===== src/rtl/vc_input_buffer.sv =====
// vc_input_buffer: per-port VC input buffer, NUM_VCS circular FIFOs sharing one write and one read port.
// Ports:
//   clk, reset        clock, synchronous active-high reset
//   push/push_vc/indata  write request, target VC, flit
//   pop/pop_vc        read request, VC to dequeue
//   outdata           packed head flit per VC (zero when that VC is empty)
//   empty/full/count  per-VC status derived from occupancy
//   credit_valid/credit_vc  registered credit for each accepted pop
//   overflow_err/underflow_err  sticky dropped-push / ignored-pop flags
`ifndef FLIT_DATA_WIDTH
`define FLIT_DATA_WIDTH 32
`endif
module vc_input_buffer #(
    parameter int NUM_VCS = 4,
    parameter int FIFO_DEPTH = 8,
    parameter int DATA_WIDTH = `FLIT_DATA_WIDTH,
    localparam int VC_ID_WIDTH = $clog2(NUM_VCS),
    localparam int CNT_WIDTH = $clog2(FIFO_DEPTH + 1)
) (
    input  logic                            clk,
    input  logic                            reset,
    input  logic                            push,
    input  logic [VC_ID_WIDTH-1:0]          push_vc,
    input  logic [DATA_WIDTH-1:0]           indata,
    input  logic                            pop,
    input  logic [VC_ID_WIDTH-1:0]          pop_vc,
    output logic [NUM_VCS*DATA_WIDTH-1:0]   outdata,
    output logic [NUM_VCS-1:0]              empty,
    output logic [NUM_VCS-1:0]              full,
    output logic [NUM_VCS*CNT_WIDTH-1:0]    count,
    output logic                            credit_valid,
    output logic [VC_ID_WIDTH-1:0]          credit_vc,
    output logic                            overflow_err,
    output logic                            underflow_err
);
    localparam int PTR_WIDTH = $clog2(FIFO_DEPTH);
    logic [DATA_WIDTH-1:0] mem [NUM_VCS][FIFO_DEPTH];
    logic [PTR_WIDTH-1:0]  wr_ptr [NUM_VCS];
    logic [PTR_WIDTH-1:0]  rd_ptr [NUM_VCS];
    logic [CNT_WIDTH-1:0]  cnt [NUM_VCS];
    logic                  push_vr, pop_vr, pop_ok, push_ok;
    logic [NUM_VCS-1:0]    push_hit, pop_hit;

    function automatic logic [PTR_WIDTH-1:0] nxt(input logic [PTR_WIDTH-1:0] p);
        return (p == PTR_WIDTH'(FIFO_DEPTH - 1)) ? '0 : p + 1'b1;
    endfunction

    // A VC id can only fall outside the buffer set when NUM_VCS is not a power of two.
    if (2 ** VC_ID_WIDTH == NUM_VCS) begin : g_pow2
        assign push_vr = 1'b1;
        assign pop_vr  = 1'b1;
    end else begin : g_npow2
        assign push_vr = 32'(push_vc) < NUM_VCS;
        assign pop_vr  = 32'(pop_vc) < NUM_VCS;
    end

    for (genvar v = 0; v < NUM_VCS; v++) begin : g_vc
        assign empty[v] = cnt[v] == '0;
        assign full[v]  = cnt[v] == CNT_WIDTH'(FIFO_DEPTH);
        assign count[v*CNT_WIDTH +: CNT_WIDTH] = cnt[v];
        assign outdata[v*DATA_WIDTH +: DATA_WIDTH] = empty[v] ? '0 : mem[v][rd_ptr[v]];
    end

    // A full VC still accepts a push when the same VC is popped this cycle.
    always_comb begin
        pop_ok  = pop && pop_vr && !empty[pop_vc];
        push_ok = push && push_vr && (!full[push_vc] || (pop_ok && pop_vc == push_vc));
        for (int v = 0; v < NUM_VCS; v++) begin
            push_hit[v] = push_ok && push_vc == VC_ID_WIDTH'(v);
            pop_hit[v]  = pop_ok && pop_vc == VC_ID_WIDTH'(v);
        end
    end

    always_ff @(posedge clk)
        if (push_ok)
            mem[push_vc][wr_ptr[push_vc]] <= indata;

    always_ff @(posedge clk) begin
        if (reset) begin
            for (int v = 0; v < NUM_VCS; v++) begin
                wr_ptr[v] <= '0;
                rd_ptr[v] <= '0;
                cnt[v]    <= '0;
            end
            credit_valid  <= 1'b0;
            credit_vc     <= '0;
            overflow_err  <= 1'b0;
            underflow_err <= 1'b0;
        end else begin
            for (int v = 0; v < NUM_VCS; v++) begin
                if (push_hit[v])
                    wr_ptr[v] <= nxt(wr_ptr[v]);
                if (pop_hit[v])
                    rd_ptr[v] <= nxt(rd_ptr[v]);
                cnt[v] <= cnt[v] + CNT_WIDTH'(push_hit[v]) - CNT_WIDTH'(pop_hit[v]);
            end
            credit_valid <= pop_ok;
            if (pop_ok)
                credit_vc <= pop_vc;
            if (push && !push_ok)
                overflow_err <= 1'b1;
            if (pop && !pop_ok)
                underflow_err <= 1'b1;
        end
    end
endmodule

===== config.mk =====
export PLATFORM = asap7
export DESIGN_NAME = vc_input_buffer
export DESIGN_NICKNAME = d
export VERILOG_FILES = /design/src/rtl/vc_input_buffer.sv
export SDC_FILE = /design/constraint.sdc
export NUM_CORES = 1
export LEC_CHECK = 0
export ABC_AREA = 1
export BUFFER_PORTS_ARGS = -buffer_cell BUFx2_ASAP7_75t_R
export CELL_PAD_IN_SITES_DETAIL_PLACEMENT = 0
export CELL_PAD_IN_SITES_GLOBAL_PLACEMENT = 1
export CORE_ASPECT_RATIO = 1.75
export CORE_UTILIZATION = 35
export CORNER = BC
export CTS_CLUSTER_SIZE = 14
export DETAILED_ROUTE_END_ITERATION = 10
export PLACE_DENSITY = 0.62
export SYNTH_ARGS = -nofsm -noshare
export SYNTH_HDL_FRONTEND = slang
export SYNTH_SLANG_ARGS = --single-unit

===== constraint.sdc =====
# times in ps, capacitances in fF
create_clock -name clk -period 434 [get_ports clk]
set_clock_uncertainty 20 [all_clocks]
set_input_delay 21.7 -clock clk [delete_from_list [all_inputs] [get_ports clk]]
set_output_delay 21.7 -clock clk [all_outputs]
set_load 0.5 [all_outputs]

==> run_results.csv, run 1 <==
group,metric,value,unit
run_status,status,"finished clean",
clock_tree,cts-buffers-inserted,86,
placed_design,dp_hpwl,13150,µm
global_routing,grt-ovfl-total,0,
power_and_ir_drop,p_per_area,14100,nW/µm²
sta,final-hold-violation-count,0,
global_routing,grt_usage,10.25,%
setup_path,worstSetupEndpointType,"output pin",
power_and_ir_drop,vdd_drop_max,6482,µV
setup_path,reg2reg_slack,37,ps
clock_tree,clock_latency,80,ps
synthesis,synthArstFlopShare,0,%
sta,period_needed,409.5,ps
routing,drtAntennaViolNets,0,
clock_tree,cts-root-buf,"BUFx16f",
routing,drt-wirelength-per-cell,3.048,µm
synthesis,syn_nets,5970,
layout,antenna_cells,0,
placed_design,portBuffers,196,
global_routing,grt_start_max_net_pins,73,
global_routing,grt_pass1_wl,28950,µm
placed_design,dp.cells,6395,
worst_hold_path,hp-class,"in -> reg",
floorplan,rows,225,
layout,fillers,10250,
floorplan,die_w,36.91,µm
floorplan,core,2116,µm²
setup_path,critical_path_class,"reg -> out",
routing,wl,20260,µm
power_and_ir_drop,p_leak,0.5303,µW
synthesis,synth.largest_area_cell,"DFFHQNx1",
synthesis,synthTopCellsByArea,"DFFHQNx1 42%, OAI21x1 16%, NAND2x1 11%",
sta,holdWs,14.11,ps
synthesis,synth_seq_cells,1069,
routing,drtIter0Drc,1025,
clock_tree,cts_sinks,1069,
sta,rsz0062_at_grt,"no",
sta,maxSlewViolCount,0,
clock_tree,htreeDepth,3,
setup_path,worst_setup_path_start_kind,"register",
layout,drive_gt1_share,14.50,%
synthesis,yosysUniqueCellTypes,31,
synthesis,synth_top_flop_cell,"DFFHQNx1",
sta,min_period_over_period,94.35,%
clock_tree,max-clock-path-buffers,3,
layout,stdcell_count,6645,
sta,finalSetupViolations,0,
clock_tree,clk_pin_slew,10,ps
setup_path,cp_data_required_time,392,ps
setup_path,cp.arrival,368,ps
sta,worstMarginPinSlew,291.9,ps
flow_run,cap_violations,0,
sta,slew_headroom,8.776,%
sta,max_freq,2.442,GHz
layout,nets,6116,
routing,first_pass_iters,5,
floorplan,chipHeight,63.09,µm
synthesis,yosysWarnings,1,
placed_design,gp_congestion,0.5551,
floorplan,ios,197,
routing,num_vias,50670,
floorplan,die_area,2328,µm²
sta,fin_setup_tns,0,ps
synthesis,synth_common_cells,"1069 x DFFHQNx1, 1041 x OAI21x1, 1008 x INVx1, 931 x NAND2x1, 538 x AO21x1",
synthesis,yosysMostFrequentCell,"DFFHQNx1",
synthesis,syn_inst,5926,
setup_path,critPathMaxFanout,64,
layout,area_growth,8.854,%
floorplan,initial_core_util,35.27,%
synthesis,avgSynthCellArea,0.1259,µm²
synthesis,synth_area,746.3,µm²
clock_tree,cts_tree,"built",
routing,remaining_drc_errors,0,
routing,vias_per_cell,7.626,
synthesis,seq_area_frac_synth,41.77,%
layout,fin_util,38.39,%
global_routing,grt_pass1_vias,45040,
clock_tree,cts_setup_buffers,0,
synthesis,synth_top_area_share,41.77,%
==> kinds of logic (layout without fill, tap and decap cells) <==
| group | after synthesis | in the layout | share of synthesized area [%] |
|---|---|---|---|
| adder cells (fa/ha/maj) | 4 | 4 | 0.1094 |
| flip-flops | 1069 | 1069 | 41.77 |
| XOR/XNOR | 21 | 21 | 0.4513 |
| AND/OR/NAND/NOR | 1197 | 1197 | 14.49 |
| buffers and inverters | 1507 | 1663 | 11.03 |
| AO/OA/AOI/OAI | 2128 | 2128 | 32.15 |
==> what timing repair did <==
action / in CTS / in global routing
hold endpoints to repair: 692 / 0
gates resized for setup: 0 / 0
hold buffers: 152 / 0
==> stage by stage <==
stage | instance area (µm²) | worst slack [ps] | total power, µW
after global placement | 760.8 | 47.68 | 7328
after global routing | 812.4 | 5.173 | 11780
after floorplan | 746.3 | 114.4 | 6692
final | 812.4 | 24.54 | 11460
after CTS | 812.4 | 10.28 | 11550
after detailed placement | 760.8 | 45.18 | 7333
==> final cells by class <==
cell class	count	area, µm²	share of cell area, %
clock inverter	4	1.021	0.1256
timing repair buffer	556	46.89	5.772
tap	563	16.42	2.021
inverter	1009	44.22	5.443
clock buffer	94	39.54	4.867
multi-input combinational	3350	352.5	43.39
sequential	1069	311.8	38.38
==> power breakdown <==
group / internal [µW] / switching (µW)
Sequential: 4460 / 223
Combinational: 1130 / 1410
Clock: 2770 / 1450
==> worst paths after layout <==
path,to,cells past startpoint,startpoint
max,outdata[37],7,rd_ptr[0][3]$_SDFFCE_PP0P_
min,mem[1][3]$_DFFE_PP_,5,indata[3]
max reg2reg,mem[1][226]$_DFFE_PP_,11,cnt[3][1]$_SDFF_PP0_
min reg2reg,mem[0][248]$_DFFE_PP_,2,mem[0][248]$_DFFE_PP_
==> cell usage in the layout (no fill, tap or decap), types with 5 or more instances in the layout <==
| cell | instances |
|---|---|
| NOR3x1 | 11 |
| INVx2 | 6 |
| BUFx3 | 151 |
| AO32x1 | 5 |
| XNOR2x2 | 5 |
| INVx1 | 1003 |
| XOR2x2 | 16 |
| OAI21x1 | 1041 |
| AO221x1 | 256 |
| NAND2x1 | 927 |
| NAND2x2 | 32 |
| DFFHQNx1 | 1065 |
| AND3x1 | 18 |
| BUFx2 | 352 |
| BUFx6f | 57 |
| NOR2x1 | 183 |
| AO21x1 | 538 |
| OA211x2 | 130 |
| AND2x2 | 11 |
| AOI21x1 | 139 |
| BUFx24 | 89 |
| OA21x2 | 14 |
| NOR2x2 | 5 |
==> registers in the layout, summed over array words and instances, names as in the netlist <==
signal,cells
mem,1024
cnt,16
rd_ptr,12
wr_ptr,12
credit_vc,2
credit_valid,1
overflow_err,1
underflow_err,1
==> worst max-delay path: stages (launching register included) <==
cell,delay (ps)
DFFHQNx2,75
INVx2,19
NOR2x1,9
BUFx3,49
AO21x1,32
AO221x1,23
OA211x2,27
BUFx2,14
==> routing by layer <==
layer	GRT usage, %	wire [µm]
M7	0	0
M6	0	0
M5	1.221	267
M4	2.052	1347
M3	22.89	10670
M2	23.13	7970
Note: power is estimated with default switching activity, not from simulation.
==> inputs of run 2 (changes only) <==
Settings changed: PLACE_DENSITY 0.62 to 0.64.
Clock period 434 ps to 370 ps, I/O delays scaled along.
==> run_results.csv, run 2 (synthesis gave the netlist of run 1 again) <==
group,metric,value,unit
layout,largest_reg_flops,1024,
layout,area_growth,10.17,%
power_and_ir_drop,p_int,9786,µW
sta,period_needed,358.3,ps
placed_design,portBuffers,196,
routing,drtAntennaViolNets,0,
sta,holdWs,11.08,ps
setup_path,worst_setup_path_start_kind,"register",
power_and_ir_drop,finalPower,13440,µW
global_routing,grt_start_max_net_pins,82,
layout,seqCellArea,311.8,µm²
floorplan,ios,197,
worst_hold_path,hp-class,"in -> reg",
floorplan,core,2116,µm²
power_and_ir_drop,p_sw_share,27.17,%
setup_path,worstSetupEndpointType,"output pin",
placed_design,dp_hpwl,13020,µm
floorplan,die_w,36.91,µm
routing,drtIter0Drc,1090,
layout,stdcell_count,6766,
routing,num_vias,51480,
layout,layout_common_cells,"1062 x DFFHQNx1, 1041 x OAI21x1, 1004 x INVx1",
layout,multi_input_area,352.5,µm²
setup_path,crit_path_top_delay_cell,"DFFHQNx2",
setup_path,critical_path_class,"reg -> out",
power_and_ir_drop,p_leak,0.5406,µW
global_routing,grt_usage,10.22,%
power_and_ir_drop,vdd_drop_max,7726,µV
routing,remaining_drc_errors,0,
floorplan,rows,225,
clock_tree,clk_pin_slew,11,ps
sta,final-hold-violation-count,0,
clock_tree,clock_latency,83,ps
floorplan,die_area,2328,µm²
floorplan,initial_core_util,35.27,%
clock_tree,max-clock-path-buffers,3,
floorplan,chipHeight,63.09,µm
flow_run,cap_violations,0,
power_and_ir_drop,clkPwrFrac,36.5,%
sta,min_period_over_period,96.83,%
setup_path,critPathMaxFanout,81,
layout,nets,6238,
clock_tree,htreeDepth,3,
routing,wl,20230,µm
sta,max_freq,2.791,GHz
setup_path,crit_chain,"BUFx6f > NOR2x1 > AO21x1 > AO221x1 > OA211x2 > BUFx2",
placed_design,gp_congestion,0.5580,
sta,slew_headroom,27.40,%
sta,worstMarginPinSlew,232.3,ps
sta,maxSlewViolCount,0,
power_and_ir_drop,p_comb_share,22.6,%
global_routing,grt-ovfl-total,0,
setup_path,max_stage_delay,49,ps
routing,vias_per_cell,7.608,
clock_tree,cts_tree,"built",
global_routing,grt_pass1_wl,28890,µm
placed_design,dp.cells,6427,
sta,rsz0062_at_grt,"no",
setup_path,cp_data_required_time,332,ps
worst_hold_path,worstHoldPathCells,7,
power_and_ir_drop,p_sw,3650,µW
setup_path,cp.arrival,320,ps
layout,layout_commonest_cell,"DFFHQNx1",
global_routing,grt_pass1_vias,45540,
layout,drive_gt1_share,16.20,%
clock_tree,cts_sinks,1069,
routing,drt-wirelength-per-cell,2.990,µm
power_and_ir_drop,p_per_area,16340,nW/µm²
setup_path,r2r_cells,11,
clock_tree,cts-root-buf,"BUFx16f",
layout,antenna_cells,0,
clock_tree,cts-buffers-inserted,86,
sta,fin_setup_tns,0,ps
routing,first_pass_iters,5,
layout,fillers,10200,
power_and_ir_drop,p_seq_share,40.9,%
run_status,status,"finished clean",
sta,finalSetupViolations,0,
run 2: cell types whose count changed in the layout (fill, tap and decap cells not counted), sizes merged:
cell,previous run,this run
INV,1011,1012
BUF,650,770
run 2: power by group through the flow:
stage                     registers, µW  logic [µW]  clock network (µW)
after floorplan                    5590        2260                   0
after global placement             5630        2980                   0
after detailed placement           5630        2990                   0
after CTS                          5500        3070                4960
after global routing               5510        3210                5090
final                              5490        3040                4900
run 2: stage by stage:
| step | setup WS (ps) | util, % | cell area, µm² |
|---|---|---|---|
| floorplan | 50.44 | - | 746.3 |
| global placement | 8.449 | 36.09 | 763.7 |
| detailed placement | 5.548 | 36.09 | 763.7 |
| CTS | 0.05854 | 38.77 | 820.3 |
| global route | 1.456 | 38.86 | 822.2 |
| finish | 11.72 | 38.86 | 822.2 |
run 2: per-layer routing:
| metal | GRT usage, % | up-vias | routed length (µm) |
|---|---|---|---|
| M7 | 0 | - | 0 |
| M6 | 0 | 0 | 0 |
| M5 | 1.523 | 0 | 372 |
| M4 | 2.085 | 229 | 1406 |
| M3 | 22.68 | 2048 | 10580 |
| M2 | 22.92 | 29570 | 7868 |
| M1 | - | 19630 | - |
run 2: cell type report:
| cell class | count | share of cell area, % |
|---|---|---|
| multi-input cells | 3350 | 42.87 |
| flip-flops and latches | 1069 | 37.92 |
| repair buffers | 678 | 6.985 |
| inverters | 1009 | 5.376 |
| clock buffers | 92 | 4.703 |
| well taps | 563 | 1.997 |
| clock inverters | 5 | 0.1419 |
run 2: what timing repair did:
| item | 4_1_cts | 5_1_grt |
|---|---|---|
| endpoints found under the setup margin | 95 | 52 |
| hold endpoints to repair | 851 | 0 |
| cloned | 0 | 0 |
| gates resized for setup | 18 | 1 |
| hold buffers | 215 | 0 |
| setup buffers | 7 | 20 |
| pin swaps | 1 | 4 |
run 2: critical path: cells and delay by family, from the launching register on:
kind            cells  cell delay [ps]
compound gates      3               67
flops               1               49
buf+inv             2               46
simple gates        1               25
run 2: final timing paths:
path	endpoint	slack, ps	startpoint
hold reg to reg	mem[3][232]$_DFFE_PP_	23	mem[3][232]$_DFFE_PP_
setup reg to reg	mem[1][105]$_DFFE_PP_	13	cnt[3][1]$_SDFF_PP0_
hold / removal	mem[2][77]$_DFFE_PP_	11	indata[13]
setup / recovery	outdata[84]	12	rd_ptr[0][6]$_SDFFCE_PP0P_
==> inputs of run 3 (changes only) <==
Settings changed: ABC_AREA 1 to unset, PLACE_DENSITY 0.64 to 0.62.
Clock period 370 ps to 360 ps, I/O delays scaled along.
==> run_results.csv, run 3 <==
group,metric,value,unit
run_status,status,"finished clean",
placed_design,portBuffers,196,
synthesis,syn_nets,5968,
layout,seqCellArea,311.9,µm²
floorplan,core,2109,µm²
routing,vias_per_cell,7.862,
routing,wl_m3,11390,µm
sta,min_period_over_period,97.55,%
clock_tree,clk_pin_slew,11,ps
global_routing,grt_use_m2,22.54,%
routing,drtIter0Drc,1104,
routing,wl,20860,µm
synthesis,avgSynthCellArea,0.1251,µm²
flow_run,cap_violations,0,
power_and_ir_drop,vdd_drop_max,7587,µV
routing,wl_m4,1389,µm
power_and_ir_drop,p_sw_share,26.33,%
placed_design,place_area,747.2,µm²
layout,fillers,10160,
floorplan,die_w,36.79,µm
floorplan,ios,197,
synthesis,synthArstFlopShare,0,%
clock_tree,cts-root-buf,"BUFx16f",
power_and_ir_drop,p_int,11780,µW
routing,remaining_drc_errors,0,
routing,num_vias,52590,
placed_design,dp_hpwl,12840,µm
routing,first_pass_iters,4,
routing,drtAntennaViolNets,0,
global_routing,grt-ovfl-total,0,
power_and_ir_drop,p_per_area,19760,nW/µm²
synthesis,synth_common_cells,"1069 x DFFHQNx1, 791 x NOR2x1, 617 x AO21x1, 560 x INVx1, 542 x NAND2x1",
layout,antenna_cells,0,
synthesis,yosysUniqueCellTypes,35,
clock_tree,htreeDepth,3,
routing,wl_m2,7729,µm
layout,nets,6129,
layout,postLayoutCellArea,809.4,µm²
sta,period_needed,351.2,ps
synthesis,synthTopCellsByArea,"DFFHQNx1 42%, NOR2x1 9.3%, OA211x2 8.2%",
layout,layout_commonest_cell,"DFFHQNx1",
layout,largest_reg_flops,1024,
sta,rsz0062_at_grt,"no",
power_and_ir_drop,p_sw,4212,µW
sta,fin_setup_tns,0,ps
floorplan,rows,225,
clock_tree,cts-buffers-inserted,86,
layout,drive_gt1_share,30.16,%
global_routing,grt_start_max_net_pins,74,
setup_path,cp_data_required_time,416,ps
global_routing,grt_util_m4,1.676,%
setup_path,critPathMaxFanout,21,
clock_tree,max-clock-path-buffers,3,
global_routing,grt_pass1_vias,45870,
synthesis,syn_inst,5924,
global_routing,grt_use_m3,24.37,%
worst_hold_path,hp-class,"in -> reg",
power_and_ir_drop,p_seq_share,42.2,%
global_routing,grt_pass1_wl,29400,µm
power_and_ir_drop,clkPwrFrac,32.7,%
floorplan,initial_core_util,35.14,%
sta,slew_headroom,33.36,%
placed_design,dp.cells,6311,
power_and_ir_drop,p_leak,0.5638,µW
sta,setup_ws,8.832,ps
synthesis,synth.largest_area_cell,"DFFHQNx1",
power_and_ir_drop,p_comb_share,25.1,%
global_routing,busiest_layer,"M3",
setup_path,cp.arrival,407,ps
layout,area_growth,9.197,%
synthesis,seq_area_frac_synth,42.05,%
sta,max_freq,2.848,GHz
sta,finalSetupViolations,0,
layout,layout_common_cells,"1063 x DFFHQNx1, 789 x NOR2x1, 617 x AO21x1",
layout,multi_input_area,355.3,µm²
sta,worstMarginPinSlew,213.2,ps
setup_path,worstSetupEndpointType,"register",
setup_path,worst_setup_path_start_kind,"register",
synthesis,yosysWarnings,1,
synthesis,synth_area,741.3,µm²
synthesis,synth_top_area_share,42.05,%
floorplan,die_area,2313,µm²
setup_path,critical_path_class,"reg -> reg",
routing,drt-wirelength-per-cell,3.119,µm
worst_hold_path,worstHoldPathCells,7,
synthesis,yosysMostFrequentCell,"DFFHQNx1",
placed_design,pre_cts_ws,19.40,ps
clock_tree,cts_sinks,1069,
sta,maxSlewViolCount,0,
clock_tree,cts_tree,"built",
global_routing,grt_usage,10.46,%
synthesis,synth_seq_cells,1069,
placed_design,gp_congestion,0.5577,
synthesis,synth_top_flop_cell,"DFFHQNx1",
clock_tree,clock_latency,84,ps
setup_path,r2r_cells,13,
layout,stdcell_count,6690,
sta,final-hold-violation-count,0,
floorplan,chipHeight,62.88,µm
[run 3: layer usage]
metal | vias up | part of all wire [%]
M4 | 247 | 6.7
M2 | 30020 | 37
M3 | 2323 | 55
M5 | 0 | 1.7
M6 | 0 | 0
M7 | - | 0
M1 | 20010 | -
[run 3: cells by family (layout without fill, tap and decap cells)]
| group | after synthesis | after routing | share of synthesized area, % |
|---|---|---|---|
| buf+inv | 1154 | 1357 | 10.10 |
| compound gates | 1575 | 1575 | 21.58 |
| fa+ha+maj | 4 | 4 | 0.1101 |
| xor+xnor | 34 | 34 | 0.7376 |
| simple gates | 2088 | 2088 | 25.41 |
| flops | 1069 | 1069 | 42.05 |
[run 3: stage by stage]
step                hold slack (ps)  utilization [%]  total power (µW)
finish                        11.49            38.37             16000
global route                  8.328            38.37             16440
CTS                         0.09552            38.31             16070
detailed placement            15.26            35.42             10800
global placement              14.99            35.42             10790
floorplan                     9.383                -             10110
[run 3: final cells by class]
class / count / area share [%]
clock inverters: 6 / 0.2702
clock buffers: 124 / 5.065
flip-flops and latches: 1069 / 38.53
inverters: 563 / 3.059
repair buffers: 664 / 7.153
well taps: 563 / 2.028
multi-input cells: 3701 / 43.90
[run 3: final timing paths]
check,from,to,slack [ps]
min reg2reg,mem[3][57]$_DFFE_PP_,mem[3][57]$_DFFE_PP_,16
max reg2reg,cnt[3][0]$_SDFF_PP0_,mem[3][36]$_DFFE_PP_,9
max,cnt[3][0]$_SDFF_PP0_,mem[3][36]$_DFFE_PP_,9
min,indata[24],mem[3][120]$_DFFE_PP_,11
[run 3: power groups by stage]
stage	clock network [µW]	registers (µW)	logic [µW]
CTS	5290	6750	4030
finish	5230	6740	4020
global placement	0	6880	3900
detailed placement	0	6890	3910
global route	5430	6790	4220
floorplan	0	6830	3280
[run 3: worst max-delay path, cell delays in order (launching register included)]
cell      delay (ps)
DFFHQNx1          45
AND3x2            29
NAND2x2           10
INVx4              7
NOR3x1            11
OR4x1             31
AO221x2           37
BUFx3             25
AND3x4            31
BUFx10            29
NAND2x2           11
BUFx2             18
OAI21x1            7
BUFx2             15
[run 3: repair_timing]
action	CTS	global route
endpoints found under the hold margin	1065	0
hold buffers	231	0
gates resized for setup	6	2
endpoints found under the setup margin	76	12
setup buffers	7	11
